--- src/rtl/oddr_gearx_pkg.sv ---
// Shared definitions for the ODDR gearbox serializer: FSM states, legal
// gearing ratios and small elaboration-time helpers.
package oddr_gearx_pkg;

   // Serializer sequencing states.
   typedef enum logic [1:0] {
      StIdle,
      StPre,
      StShift
   } gear_state_e;

   // Bit g set means a gearing ratio of g slots per word is supported (2, 4, 8).
   localparam int unsigned GearLegalMask = 32'h0000_0114;

   // Preamble length bounds; the preamble counter is sized for PreLenMax.
   localparam int unsigned PreLenMin = 1;
   localparam int unsigned PreLenMax = 15;
   localparam int unsigned PreCntW   = 4;

   // True when the requested gearing ratio is supported.
   function automatic bit gear_is_legal(input int unsigned gear);
      return ((GearLegalMask >> gear) & 32'd1) != 32'd0;
   endfunction

   // True when the preamble length fits the counter.
   function automatic bit pre_len_is_legal(input int unsigned pre_len);
      return (pre_len >= PreLenMin) && (pre_len <= PreLenMax);
   endfunction

   // Width of the slot index; never below one bit so the counter always exists.
   function automatic int unsigned slot_width(input int unsigned gear);
      return (gear <= 2) ? 1 : $clog2(gear);
   endfunction

endpackage

--- src/rtl/oddr_gear_slotmux.sv ---
// Slot selector: picks the LANES bits of one slot out of a parallel word.
// Slot s of lane l lives at word bit s*LANES+l.
module oddr_gear_slotmux
   import oddr_gearx_pkg::*;
#(
   parameter int unsigned LANES = 1,
   parameter int unsigned GEAR  = 4,
   parameter int unsigned SlotW = slot_width(GEAR)
) (
   input  logic [LANES*GEAR-1:0] word_i,
   input  logic [SlotW-1:0]      slot_i,
   output logic [LANES-1:0]      lanes_o
);

   // Decode the slot index into a lane-wide slice of the word.
   always_comb begin
      lanes_o = '0;
      for (int s = 0; s < int'(GEAR); s++) begin
         if (slot_i == SlotW'(s)) begin
            lanes_o = word_i[s*LANES +: LANES];
         end
      end
   end

endmodule

--- src/rtl/oddr_gearx.sv ---
// Parallel-to-serial output gearbox. A two-deep word buffer (holding register
// feeding a shift register) lets consecutive words stream out with no gap.
// An optional all-zero preamble precedes each burst.
module oddr_gearx
   import oddr_gearx_pkg::*;
#(
   parameter int unsigned LANES    = 1,
   parameter int unsigned GEAR     = 4,
   parameter string       MEMMODE  = "DISABLED",
   parameter int unsigned PRE_LEN  = 2,
   parameter logic        IDLE_VAL = 1'b0
) (
   input  logic                  SCLK,
   input  logic                  RST_N,
   input  logic [LANES*GEAR-1:0] DA,
   input  logic                  DVALID,
   output logic                  DREADY,
   output logic [LANES-1:0]      Q,
   output logic                  QOE,
   output logic                  BURST_END
);

   localparam int unsigned W     = LANES * GEAR;
   localparam int unsigned SlotW = slot_width(GEAR);
   localparam bit          PreEn = (MEMMODE == "ENABLED");

   // Reject unsupported configurations while elaborating.
   if (!gear_is_legal(GEAR)) begin : g_bad_gear
      $error("oddr_gearx: GEAR must be 2, 4 or 8");
   end
   if (!pre_len_is_legal(PRE_LEN)) begin : g_bad_pre_len
      $error("oddr_gearx: PRE_LEN must be in 1..15");
   end
   if ((MEMMODE != "ENABLED") && (MEMMODE != "DISABLED")) begin : g_bad_memmode
      $error("oddr_gearx: MEMMODE must be \"ENABLED\" or \"DISABLED\"");
   end
   if (LANES < 1) begin : g_bad_lanes
      $error("oddr_gearx: LANES must be at least 1");
   end

   gear_state_e          state_q, state_d;
   logic [W-1:0]         hold_q, hold_d;
   logic                 hold_vld_q, hold_vld_d;
   logic [W-1:0]         shift_q, shift_d;
   logic [SlotW-1:0]     slot_q, slot_d;
   logic [PreCntW-1:0]   pre_cnt_q, pre_cnt_d;
   logic                 rdy_en_q;

   logic                 last_slot;
   logic                 hold_move;
   logic                 accept;
   logic                 burst_end;
   logic [LANES-1:0]     slot_bits;

   assign last_slot = (slot_q == SlotW'(GEAR - 1));

   // The held word moves into the shift register when a burst starts or when
   // the current word is on its final slot.
   assign hold_move = hold_vld_q &&
                      ((state_q == StIdle) || ((state_q == StShift) && last_slot));

   // rdy_en_q keeps DREADY low until the first edge out of reset.
   assign DREADY = rdy_en_q && (!hold_vld_q || hold_move);
   assign accept = DVALID && DREADY;

   oddr_gear_slotmux #(
      .LANES (LANES),
      .GEAR  (GEAR),
      .SlotW (SlotW)
   ) u_slotmux (
      .word_i  (shift_q),
      .slot_i  (slot_q),
      .lanes_o (slot_bits)
   );

   // Holding register: a drain and a refill in the same cycle keeps it full.
   always_comb begin
      hold_d     = hold_q;
      hold_vld_d = hold_vld_q;
      if (hold_move) begin
         hold_vld_d = 1'b0;
      end
      if (accept) begin
         hold_d     = DA;
         hold_vld_d = 1'b1;
      end
   end

   // Sequencer next state: burst start, preamble count and slot stepping.
   always_comb begin
      state_d   = state_q;
      shift_d   = shift_q;
      slot_d    = slot_q;
      pre_cnt_d = pre_cnt_q;
      burst_end = 1'b0;
      unique case (state_q)
         StIdle: begin
            if (hold_vld_q) begin
               shift_d   = hold_q;
               slot_d    = '0;
               pre_cnt_d = '0;
               state_d   = PreEn ? StPre : StShift;
            end
         end
         StPre: begin
            if (pre_cnt_q == PreCntW'(PRE_LEN - 1)) begin
               state_d = StShift;
            end else begin
               pre_cnt_d = pre_cnt_q + 1'b1;
            end
         end
         StShift: begin
            if (last_slot) begin
               slot_d = '0;
               if (hold_vld_q) begin
                  // Chain straight into the next word, no preamble.
                  shift_d = hold_q;
               end else begin
                  burst_end = 1'b1;
                  state_d   = StIdle;
               end
            end else begin
               slot_d = slot_q + 1'b1;
            end
         end
         default: begin
            state_d = StIdle;
         end
      endcase
   end

   // Output drive follows the current state.
   always_comb begin
      Q   = {LANES{IDLE_VAL}};
      QOE = 1'b0;
      unique case (state_q)
         StIdle: begin
            Q   = {LANES{IDLE_VAL}};
            QOE = 1'b0;
         end
         StPre: begin
            Q   = '0;
            QOE = 1'b1;
         end
         StShift: begin
            Q   = slot_bits;
            QOE = 1'b1;
         end
         default: begin
            Q   = {LANES{IDLE_VAL}};
            QOE = 1'b0;
         end
      endcase
   end

   assign BURST_END = burst_end;

   // State registers with synchronous active-low reset; reset drops all data.
   always_ff @(posedge SCLK) begin
      if (!RST_N) begin
         state_q    <= StIdle;
         hold_q     <= '0;
         hold_vld_q <= 1'b0;
         shift_q    <= '0;
         slot_q     <= '0;
         pre_cnt_q  <= '0;
         rdy_en_q   <= 1'b0;
      end else begin
         state_q    <= state_d;
         hold_q     <= hold_d;
         hold_vld_q <= hold_vld_d;
         shift_q    <= shift_d;
         slot_q     <= slot_d;
         pre_cnt_q  <= pre_cnt_d;
         rdy_en_q   <= 1'b1;
      end
   end

endmodule

--- config.mk ---
export PLATFORM = asap7
export DESIGN_NAME = oddr_gearx
export DESIGN_NICKNAME = d
export VERILOG_FILES = /design/src/rtl/oddr_gearx_pkg.sv /design/src/rtl/oddr_gear_slotmux.sv /design/src/rtl/oddr_gearx.sv
export SDC_FILE = /design/constraint.sdc
export NUM_CORES = 1
export LEC_CHECK = 0
export BUFFER_PORTS_ARGS = -buffer_cell BUFx4_ASAP7_75t_R
export CAP_MARGIN = 0
export CORE_MARGIN = 3
export CORE_UTILIZATION = 35
export CORNER = BC
export DETAILED_ROUTE_END_ITERATION = 10
export PLACE_DENSITY = 0.67
export RECOVER_POWER = 25
export REMOVE_ABC_BUFFERS = 1
export SLEW_MARGIN = 20
export SYNTH_ARGS = -nofsm -noshare
export SYNTH_HDL_FRONTEND = slang
export SYNTH_SLANG_ARGS = --single-unit
--- constraint.sdc ---
# times in ps, capacitances in fF
create_clock -name SCLK -period 190 [get_ports SCLK]
set_clock_uncertainty 10 [all_clocks]
set_input_delay 19 -clock SCLK [delete_from_list [all_inputs] [get_ports SCLK]]
set_output_delay 19 -clock SCLK [all_outputs]
set_load 1 [all_outputs]
# == Word-level counts from Yosys, hierarchy flattened ==
# Cells that the tools add are included.
# totals
ff_bits,18
input_bits,7
output_inout_bits,4
wordCells,63
# classes
addsub,2
n_eq_ne,11
muxes,26
n_reduce_logical,17
# op_table
operator,n
4-bit 2-to-1 mux,4
4-bit one-hot mux with 2 select lines,2
1-bit 2-to-1 mux,12
2-bit 2-to-1 mux,6
"2-bit inequality test, second input constant",5
"2-bit == test, second input constant",3
2-bit one-hot mux with 3 select lines,1
2-bit nonzero test,3
"4-bit by 1-bit adder with 4-bit output, second input constant",1
"2-bit by 1-bit == test with 1-bit output, second input constant",2
"4-bit by 1-bit == test with 1-bit output, second input constant",1
1-bit logical AND,4
2-bit zero test,2
2-bit one-hot mux with 2 select lines,1
2-bit AND reduction,2
4-bit AND reduction,1
3-bit AND reduction,1
"2-bit by 1-bit adder with 2-bit output, second input constant",1
1-bit logical OR,2
2-bit OR reduction,1
1-bit zero test,1

# == Logic depth before layout (Yosys ltp) ==
# Gate-level depths: netlist (run 1).
# depth
depth_word,8
depth_mapped,4
depth_no_buf,3

# == Cells and area by module ==
# From an unflattened synthesis (run 1), not the netlist that was laid out.
# unflattened
hier_cells,73
area_unflattened_um2,9.739
# modules_own_cells
mod,n_inst,cells_each,area_per_inst_um2,seq_area_each_um2
oddr_gearx,1,65,9.054,3.791
oddr_gear_slotmux,1,8,0.685,0.000

# == Least setup slack after synthesis (run 1) ==
# Ideal clock, no wire load.
# synth_path
path_type,register to output
start,register slot_q[0]
end,output port DREADY
arrival_ps,116.1
required_ps,161.0
setup_slack_ps,44.9
stages_incl_launch_ff,4
path_buffers,0
cell_sequence,DFFHQNx1 OR2x6 NAND2x1 AND2x2
# synth_between
elab_chain_cells,6
# synth_lines
element,line,source
"start, declared",oddr_gearx.sv:45,"logic [SlotW-1:0] slot_q, slot_d;"
"start signal, assigned",oddr_gearx.sv:173,slot_q <= slot_d;
2-bit == test,oddr_gearx.sv:55,assign last_slot = (slot_q == SlotW'(GEAR - 1));
1-bit logical AND,oddr_gearx.sv:60,((state_q == StIdle) || ((state_q == StShift) && last_slot));
1-bit logical OR,oddr_gearx.sv:60,
1-bit logical AND,oddr_gearx.sv:59,assign hold_move = hold_vld_q &&
1-bit logical OR,oddr_gearx.sv:63,assign DREADY = rdy_en_q && (!hold_vld_q || hold_move);
1-bit logical AND,oddr_gearx.sv:63,
"end, declared",oddr_gearx.sv:17,"output logic DREADY,"
# No other way between the ends.

# == Final worst setup path (run 1) ==
# layout_path
start,register slot_q[0]
end,output port Q
# layout_between
elab_chain_cells,6
elab_cells_between_ends,9
cone_classes,3 x eq/ne; 5 x mux; 1 x reduce/logical
# layout_lines
element,line,source
2-bit zero test,oddr_gear_slotmux.sv:19,if (slot_i == SlotW'(s)) begin
1-bit 2-to-1 mux (3 in a row),oddr_gear_slotmux.sv:19,
1-bit 2-to-1 mux (*),oddr_gear_slotmux.sv:19,
1-bit 2-to-1 mux (*),oddr_gearx.sv:136,unique case (state_q)
"end, declared",oddr_gearx.sv:18,"output logic [LANES-1:0] Q,"
# Mark *: on every way between the ends. The rest lies on a longest branch, timed or not.

==> impl_metrics.toml, run 1 <==
[critical_path]
path_class = "reg -> out"
required_ps = 161
crit-reg2reg-launch = "slot_q[1]$_SDFFE_PN0P_"
worst_r2r_path_depth = 4
endpoint_kind = "output pin"
crit_start = "slot_q[0]$_SDFFE_PN0P_"
critical_path.max_fanout = 6
crit_path_end = "Q"
start_kind = "flop"
rrSetupSlack_ps = 31
crit_arrival_ps = 155
timing.rr.end = "hold_q[2]$_SDFFE_PN0P_"

[layout]
final_cell_mix = "11 x INVx1, 11 x DFFHQNx1, 9 x BUFx4"
fin_util_pct = 48.4
syn_to_final_growth_pct = 28.0
fin_cells = 119
design_area_sq_um = 12.1
fillers = 142
n_antenna_cell = 0
fin_nets = 91
drive_gt1_share_pct = 47.0

[clocking]
cts_tree = "done"
numCtsBuffers = 3
clk_pin_slew_ps = 18
clock_latency_ps = 30
root_buffer = "BUFx2"
cts-htree-levels = 1
ctsLongestPathBuffers = 2
cts_sinks = 13

[die]
start_util_pct = 37.8
die_height_um = 11.2
ios = 11
rows = 18
fp.dieArea_sq_um = 125
coreArea_sq_um = 24.9
die_w_um = 11.2

[grt]
grt_pass1_wl_um = 268
grt_max_degree = 11
grt_pass1_vias = 624
grtUsageTotal_pct = 1.70
overflow = 0

[detailed_routing]
dr.pass1.iters = 2
drt_iter0_markers = 7
drtAntennaViolNets = 0
avgViaCountPerCell = 5.10
wl_m3_um = 70
wl_per_cell_um = 1.34
drt-m2-wl_um = 58
drt-total-wl_um = 160
m4_length_um = 21
vias = 607
drc = 0

[run_status]
status = "complete, no violations"

[logic_synthesis]
synth_compound_area_share_pct = 32.7
synth_top_flop_cell = "DFFHQNx1"
yosys_warnings = 1
synth-adder-area-share_pct = 0
async_flop_share_pct = 0
avgSynthCellArea_sq_um = 0.143
synthSimpleGateAreaFrac_pct = 17.2
syn_area_sq_um = 9.42
synth_xor_area_share_pct = 1.70
ys_seq_area_share_pct = 40.2
yosysUniqueCellTypes = 20
ys_ff_latch = 13
synth_comb_area_leader = "compound AO/OA/AOI/OAI gates"
syn_inst = 66

[place]
gp_congestion = 0.482
dp_slack_ps = 33.1
place_hpwl_um = 132
io_buffers = 10
dpl_cell_area_sq_um = 11.3
placedCellCount = 111

[sta]
tightest_slew_ps = 76.9
slew_headroom_pct = 76.0
setup_violations = 0
fmax_ghz = 5.42
fin_setup_tns_ps = 0
fin_hold_ws_ps = 8.21
period_minus_slack_ps = 184
min_period_over_period_pct = 97.1
rsz0062_at_grt = "no"
final-max-slew-violation-count = 0
hold_violations = 0
layout_setup_ws_ps = 5.59

[run]
maxCapViolations = 0

[power]
power_density_nw_per_um2 = 17300
irDropWorstVdd_uv = 5490
p_total_mw = 0.208
leakage_nw = 7.02

[min_path]
hold_class = "in -> reg"
[cells by family after synthesis]
group	after synthesis
AOI/OAI and AO/OA	21
and+or+nand+nor	17
buffers and inverters	14
DFF	13
xor gates and xnor gates	1
[per-layer routing]
metal  global-route usage (%)  share of wire (%)  vias up
M6                          0                  0        0
M7                          0                  0        -
M1                          -                  -      264
M2                       2.86                 36      320
M4                       1.19                 13        6
M3                       2.98                 44       17
M5                       1.42                6.3        0
[registers in the layout, summed over array words and instances, names as in the netlist]
name        cells
shift_q         4
hold_q          4
hold_vld_q      1
rdy_en_q        1
state_q         1
slot_q          2
[cell type report]
type                    count  area (sq um)  area share, %
repair buffers             15          1.44           12.0
clock buffers               4         0.292           2.42
inverters                  12         0.539           4.47
multi-input cells          39          4.91           40.7
flip-flops and latches     13          3.82           31.7
well taps                  36          1.05           8.71
[what timing repair did]
item | CTS | global route
setup endpoints to repair | 2 | 2
setup buffers | 0 | 2
cloned | 0 | 0
hold buffers | 2 | 0
gates resized for setup | 1 | 4
pin swaps | 0 | 3
hold endpoints to repair | 3 | 0
[cell usage after synthesis (2+ instances only)]
| library cell | number | share of area, % |
|---|---|---|
| NOR2x1 | 2 | 1.9 |
| AND2x2 | 3 | 2.8 |
| AOI21x1 | 2 | 2.5 |
| DFFHQNx1 | 13 | 40 |
| OA211x2 | 6 | 7.4 |
| AND3x1 | 6 | 5.6 |
| NAND2x1 | 4 | 3.7 |
| INVx1 | 11 | 5.1 |
| AOI211x1 | 4 | 7.4 |
| OA21x2 | 2 | 2.2 |
| AOI221x1 | 4 | 8.7 |
[critical path: stages, from the launching register on]
cell,delay (ps)
DFFHQNx2,52
INVx1,10
OA211x2,28
OA21x2,16
BUFx4,18
[how the worst min path moves through the flow]
stage	cells past startpoint	from	endpoint	slack (ps)
finish	3	RST_N	rdy_en_q$_DFF_P_	8
global route	3	RST_N	rdy_en_q$_DFF_P_	7
CTS	3	RST_N	slot_q[0]$_SDFFE_PN0P_	6
detailed placement	1	RST_N	rdy_en_q$_DFF_P_	18
global placement	1	RST_N	rdy_en_q$_DFF_P_	18
floorplan	0	RST_N	rdy_en_q$_DFF_P_	-0.2
[power by group]
| part | switching (mW) | internal (mW) | total [mW] |
|---|---|---|---|
| clock | 0.0331 | 0.0280 | 0.0611 |
| sequential | 0.00600 | 0.110 | 0.116 |
| combinational | 0.0134 | 0.0173 | 0.0307 |
No activity file was read; power rests on OpenSTA's default activity.
==> run 2, diff against run 1 <==
ABC_AREA = 1   (was not set)
==> run 2 against run 1 <==
Register-to-register slack got worse by 2 ps. Clock-buffer cell count unchanged. Clock power increased by 50%. Global-route usage about the same. Via count increased by 4.0%. Synthesized cell count increased by 6.1%. Critical path type unchanged. Cell count increased by 10%. Die area about the same. Sequential share of layout area decreased by 1.8 points. Final area increased by 6.2%. Routed wire length increased by 3.8%. Worst hold slack got worse by 1.7 ps.
==> impl_metrics.toml, run 2 <==
[run_status]
status = "complete, no violations"

[grt]
grt_pass1_wl_um = 273
overflow = 0
grt_max_degree = 10
grt_pass1_vias = 645
grtUsageTotal_pct = 1.71

[detailed_routing]
avgViaCountPerCell = 4.82
drc = 0
top_layer = "M5"
m4_length_um = 26
drt_iter0_markers = 12
drt-total-wl_um = 166
wl_per_cell_um = 1.27
wl_m3_um = 70
drt-m2-wl_um = 63
drtAntennaViolNets = 0
dr.pass1.iters = 2
vias = 631

[min_path]
hold_class = "in -> reg"

[layout]
final_cell_mix = "11 x AOI21x1, 11 x BUFx2, 11 x DFFHQNx1"
fin_util_pct = 51.3
syn_to_final_growth_pct = 35.7
drive_gt1_share_pct = 45.3
fin_nets = 103
biggestRegsByFlops = "hold_q (4), shift_q (4), slot_q (2)"
n_antenna_cell = 0
fillers = 132

[logic_synthesis]
yosysMostFrequentCell = "DFFHQNx1"
yosys_warnings = 1
synthTopCellsByArea = "DFFHQNx1 40%, AOI21x1 14%, OAI21x1 7.4%, NAND3x1 6.8%, OA21x2 5.4%"
syn_inst = 70
synth_common_cells = "13 x DFFHQNx1, 11 x AOI21x1, 9 x INVx1"
async_flop_share_pct = 0
synth_top_area_share_pct = 40.2
ys_ff_latch = 13
syn_area_sq_um = 9.43
ys_seq_area_share_pct = 40.2
avgSynthCellArea_sq_um = 0.135
yosysUniqueCellTypes = 19
synth_top_flop_cell = "DFFHQNx1"
yosys.area.top_type = "DFFHQNx1"

[critical_path]
start_kind = "flop"
endpoint_kind = "output pin"
required_ps = 161
crit_arrival_ps = 156
critical_path.max_fanout = 6
path_class = "reg -> out"

[sta]
tightest_slew_ps = 76.2
fmax_ghz = 5.40
min_period_over_period_pct = 97.6
rsz0062_at_grt = "no"
hold_violations = 0
setup_violations = 0
fin_setup_tns_ps = 0
period_minus_slack_ps = 185
final-max-slew-violation-count = 0
slew_headroom_pct = 76.2

[power]
power_density_nw_per_um2 = 19200
irDropWorstVdd_uv = 8260
leakage_nw = 7.73

[clocking]
numCtsBuffers = 3
cts-htree-levels = 1
ctsLongestPathBuffers = 2
root_buffer = "BUFx2"
clk_pin_slew_ps = 18
cts_tree = "done"
clock_latency_ps = 31
cts_sinks = 13

[run]
maxCapViolations = 0

[die]
fp.dieArea_sq_um = 125
coreArea_sq_um = 24.9
ios = 11
die_height_um = 11.2
rows = 18
die_w_um = 11.2
start_util_pct = 37.8

[place]
gp_congestion = 0.446
place_hpwl_um = 133
io_buffers = 10
run 2: cell types whose count changed after synthesis, moves of 2 or more:
| cell | delta |
|---|---|
| AO21x1 | +2 |
| AOI21x1 | +9 |
| AOI221x1 | -4 |
| OA21x2 | +3 |
| INVx1 | -2 |
| OA211x2 | -4 |
| NOR2x1 | +2 |
| OAI21x1 | +6 |
| AND3x1 | -5 |
| NAND3x1 | +4 |
| AOI211x1 | -4 |
run 2: worst max-delay path, cell delays in order (launching register included):
cell and delay (ps):
DFFHQNx2 57, INVx5 10, AND2x2 16, OAI22x1 8
OA21x2 17, BUFx4 18
run 2: timing repair:
item / 4_1_cts / 5_1_grt
hold buffers: 6 / 0
gates resized for setup: 2 / 1
setup buffers: 2 / 4
pin swaps: 0 / 1
hold endpoints to repair: 6 / 0
setup endpoints to repair: 1 / 1
run 2: worst paths after layout:
path              cells after the start  slack (ps)              startpoint                 endpoint
hold reg to reg                       3          34  hold_q[0]$_SDFFE_PN0P_   hold_q[0]$_SDFFE_PN0P_
hold / removal                        3           7                  DVALID   hold_q[0]$_SDFFE_PN0P_
setup reg to reg                      5          29  slot_q[0]$_SDFFE_PN0P_  shift_q[2]$_SDFFE_PN0P_
setup / recovery                      5           5  slot_q[0]$_SDFFE_PN0P_                        Q
run 2: stage by stage:
| stage | total power, mW | worst slack, ps | hold WS, ps | std cells | cell area (sq um) |
|---|---|---|---|---|---|
| after floorplan | 0.142 | 30.1 | -0.198 | 68 | 9.21 |
| after global routing | 0.253 | 0.666 | 5.92 | 131 | 12.8 |
| after detailed placement | 0.153 | 22.6 | 18.4 | 115 | 11.4 |
| final | 0.246 | 4.65 | 6.55 | 131 | 12.8 |
| after CTS | 0.246 | 1.38 | 5.95 | 127 | 12.5 |
| after global placement | 0.153 | 23.2 | 18.3 | 115 | 11.4 |
run 2: report_power, final:
part	switching [mW]	total (mW)	internal, mW
logic	0.0199	0.0396	0.0196
registers	0.00528	0.114	0.109
clock network	0.0352	0.0918	0.0566
run 2: layout make-up:
class	count	area (sq um)	area share, %
Sequential cell	13	3.82	29.8
Clock buffer	4	0.452	3.53
Multi-Input combinational cell	43	4.80	37.5
Tap cell	36	1.05	8.20
Timing Repair Buffer	23	2.04	15.9
Inverter	12	0.642	5.01
run 2: kinds of logic (layout without fill, tap and decap cells):
kind of cell / count (synthesis) / count (layout) / share of synthesized area, %
AOI/OAI and AO/OA: 28 / 28 / 33.2
DFF: 13 / 13 / 40.2
buffers and inverters: 14 / 39 / 8.96
and+or+nand+nor: 15 / 15 / 17.6
run 2: layer usage:
layer | global-route usage (%) | vias up
M1 | - | 281
M2 | 3.25 | 324
M6 | 0 | 0
M7 | 0 | -
M3 | 2.81 | 20
M5 | 0.745 | 0
M4 | 1.73 | 6
==> run 3, diff against run 2 <==
SETUP_SLACK_MARGIN = 20.0   (was not set)
==> run 3 against run 2 <==
Register-to-register slack worse by 6 ps. Maximum frequency grew 1.8%. Final area increased by 1.3%. Worst hold slack about the same. Sequential share of layout area fell by 0.37 points. Critical path type unchanged.
==> impl_metrics.toml, run 3 (synthesized netlist as in run 2, its figures left out) <==
[run_status]
status = "complete, no violations"

[min_path]
hold_class = "in -> reg"

[detailed_routing]
vias = 653
wl_per_cell_um = 1.28
m4_length_um = 28
drt-total-wl_um = 169
dr.pass1.iters = 2
drt_iter0_markers = 12
drtAntennaViolNets = 0
drt-m2-wl_um = 60
avgViaCountPerCell = 4.95
drc = 0
wl_m3_um = 74
top_layer = "M5"

[critical_path]
required_ps = 161
worst-path-buf-inv = 3
slowest_stage = "DFFHQNx2"
path_class = "reg -> out"
crit_path_end = "DREADY"
critical_path.max_fanout = 6
endpoint_kind = "output pin"
crit_family = "flip-flops"
worst_r2r_path_depth = 7
cpMostUsedCell = "AOI21x1"
crit_arrival_ps = 153
max_stage_delay_ps = 57
crit_start = "slot_q[0]$_SDFFE_PN0P_"
cp.depth = 5
timing.rr.end = "hold_q[2]$_SDFFE_PN0P_"
path_cells = "INVx5 > BUFx2 > AOI21x1 > AOI21x1 > BUFx4f"
rrSetupSlack_ps = 23
crit-reg2reg-launch = "slot_q[0]$_SDFFE_PN0P_"
start_kind = "flop"

[sta]
final-max-slew-violation-count = 0
fin_setup_tns_ps = 0
layout_setup_ws_ps = 7.87
slew_headroom_pct = 76.3
min_period_over_period_pct = 95.9
fmax_ghz = 5.49
rsz0062_at_grt = "yes"
tightest_slew_ps = 76.0
hold_violations = 0
setup_violations = 0
period_minus_slack_ps = 182

[die]
die_height_um = 11.2
rows = 18
start_util_pct = 37.8
fp.dieArea_sq_um = 125
die_w_um = 11.2
ios = 11
coreArea_sq_um = 24.9

[power]
leakage_nw = 7.97
p_total_mw = 0.247
irDropWorstVdd_uv = 8180
power_density_nw_per_um2 = 19000

[grt]
grtUsageTotal_pct = 1.79
grt_pass1_wl_um = 285
grt_max_degree = 10
grt_pass1_vias = 662
overflow = 0

[clocking]
cts_tree = "done"
root_buffer = "BUFx2"
clk_pin_slew_ps = 18
clock_latency_ps = 31
numCtsBuffers = 3
cts-htree-levels = 1
cts_sinks = 13
ctsLongestPathBuffers = 2

[layout]
fillers = 127
n_antenna_cell = 0
biggestRegsByFlops = "hold_q (4), shift_q (4), slot_q (2)"
fin_cells = 132
final_cell_mix = "11 x AOI21x1, 11 x DFFHQNx1, 10 x BUFx2"
drive_gt1_share_pct = 44.8
fin_nets = 104
syn_to_final_growth_pct = 37.4

[place]
io_buffers = 10
placedCellCount = 115
gp_congestion = 0.446
dp_slack_ps = 22.6
place_hpwl_um = 133

[run]
maxCapViolations = 0
run 3: cell types whose count changed in the layout (fill, tap and decap cells not counted):
cell,delta
BUFx4,-3
BUFx3,+2
BUFx4f,+2
BUFx2,-1
BUFx6f,+1
INVx1,+1
INVx2,-1
run 3: repair_timing:
item,4_1_cts,5_1_grt
pin swaps,2,1
hold endpoints to repair,6,0
setup endpoints to repair,3,3
gates resized for setup,5,1
setup buffers,7,0
hold buffers,6,0
run 3: area by class of cell:
cell class	instances	area (sq um)	share of cell area, %
clock buffers	4	0.452	3.49
repair buffers	24	2.22	17.1
flip-flops and latches	13	3.82	29.5
multi-input cells	43	4.80	37.0
inverters	12	0.627	4.84
well taps	36	1.05	8.10
run 3: tightest hold or removal path, stage by stage:
cell and delay, ps:
BUFx4 20, NAND3x1 14, AOI21x1 7
run 3: where the power goes:
group | internal (mW) | leakage, nW | switching [mW]
clock | 0.0566 | 0.359 | 0.0353
sequential | 0.109 | 2.20 | 0.00531
combinational | 0.0204 | 5.41 | 0.0203
total | 0.186 | 7.97 | 0.0609
run 3: per-stage QoR:
| step | utilization, % | hold slack [ps] | area (sq um) |
|---|---|---|---|
| after global routing | 52.0 | 5.92 | 13.0 |
| after global placement | 45.6 | 18.3 | 11.4 |
| after floorplan | - | -0.198 | 9.21 |
| final | 52.0 | 6.57 | 13.0 |
| after CTS | 52.2 | 5.95 | 13.0 |
| after detailed placement | 45.6 | 18.4 | 11.4 |
run 3: worst min-delay path by stage:
stage	from	end	slack, ps	depth (start not counted)
finish	DVALID	hold_q[0]$_SDFFE_PN0P_	7	3
global route	DVALID	hold_q[1]$_SDFFE_PN0P_	6	3
CTS	DVALID	hold_q[3]$_SDFFE_PN0P_	6	3
detailed placement	RST_N	rdy_en_q$_DFF_P_	18	1
global placement	RST_N	rdy_en_q$_DFF_P_	18	1
floorplan	RST_N	rdy_en_q$_DFF_P_	-0.2	0
run 3: layer usage:
metal  GRT usage [%]  vias to the layer above
M7                 0                        -
M6                 0                        0
M5             0.745                        0
M4              1.77                        6
M3              3.03                       24
M2              3.36                      340
M1                 -                      283
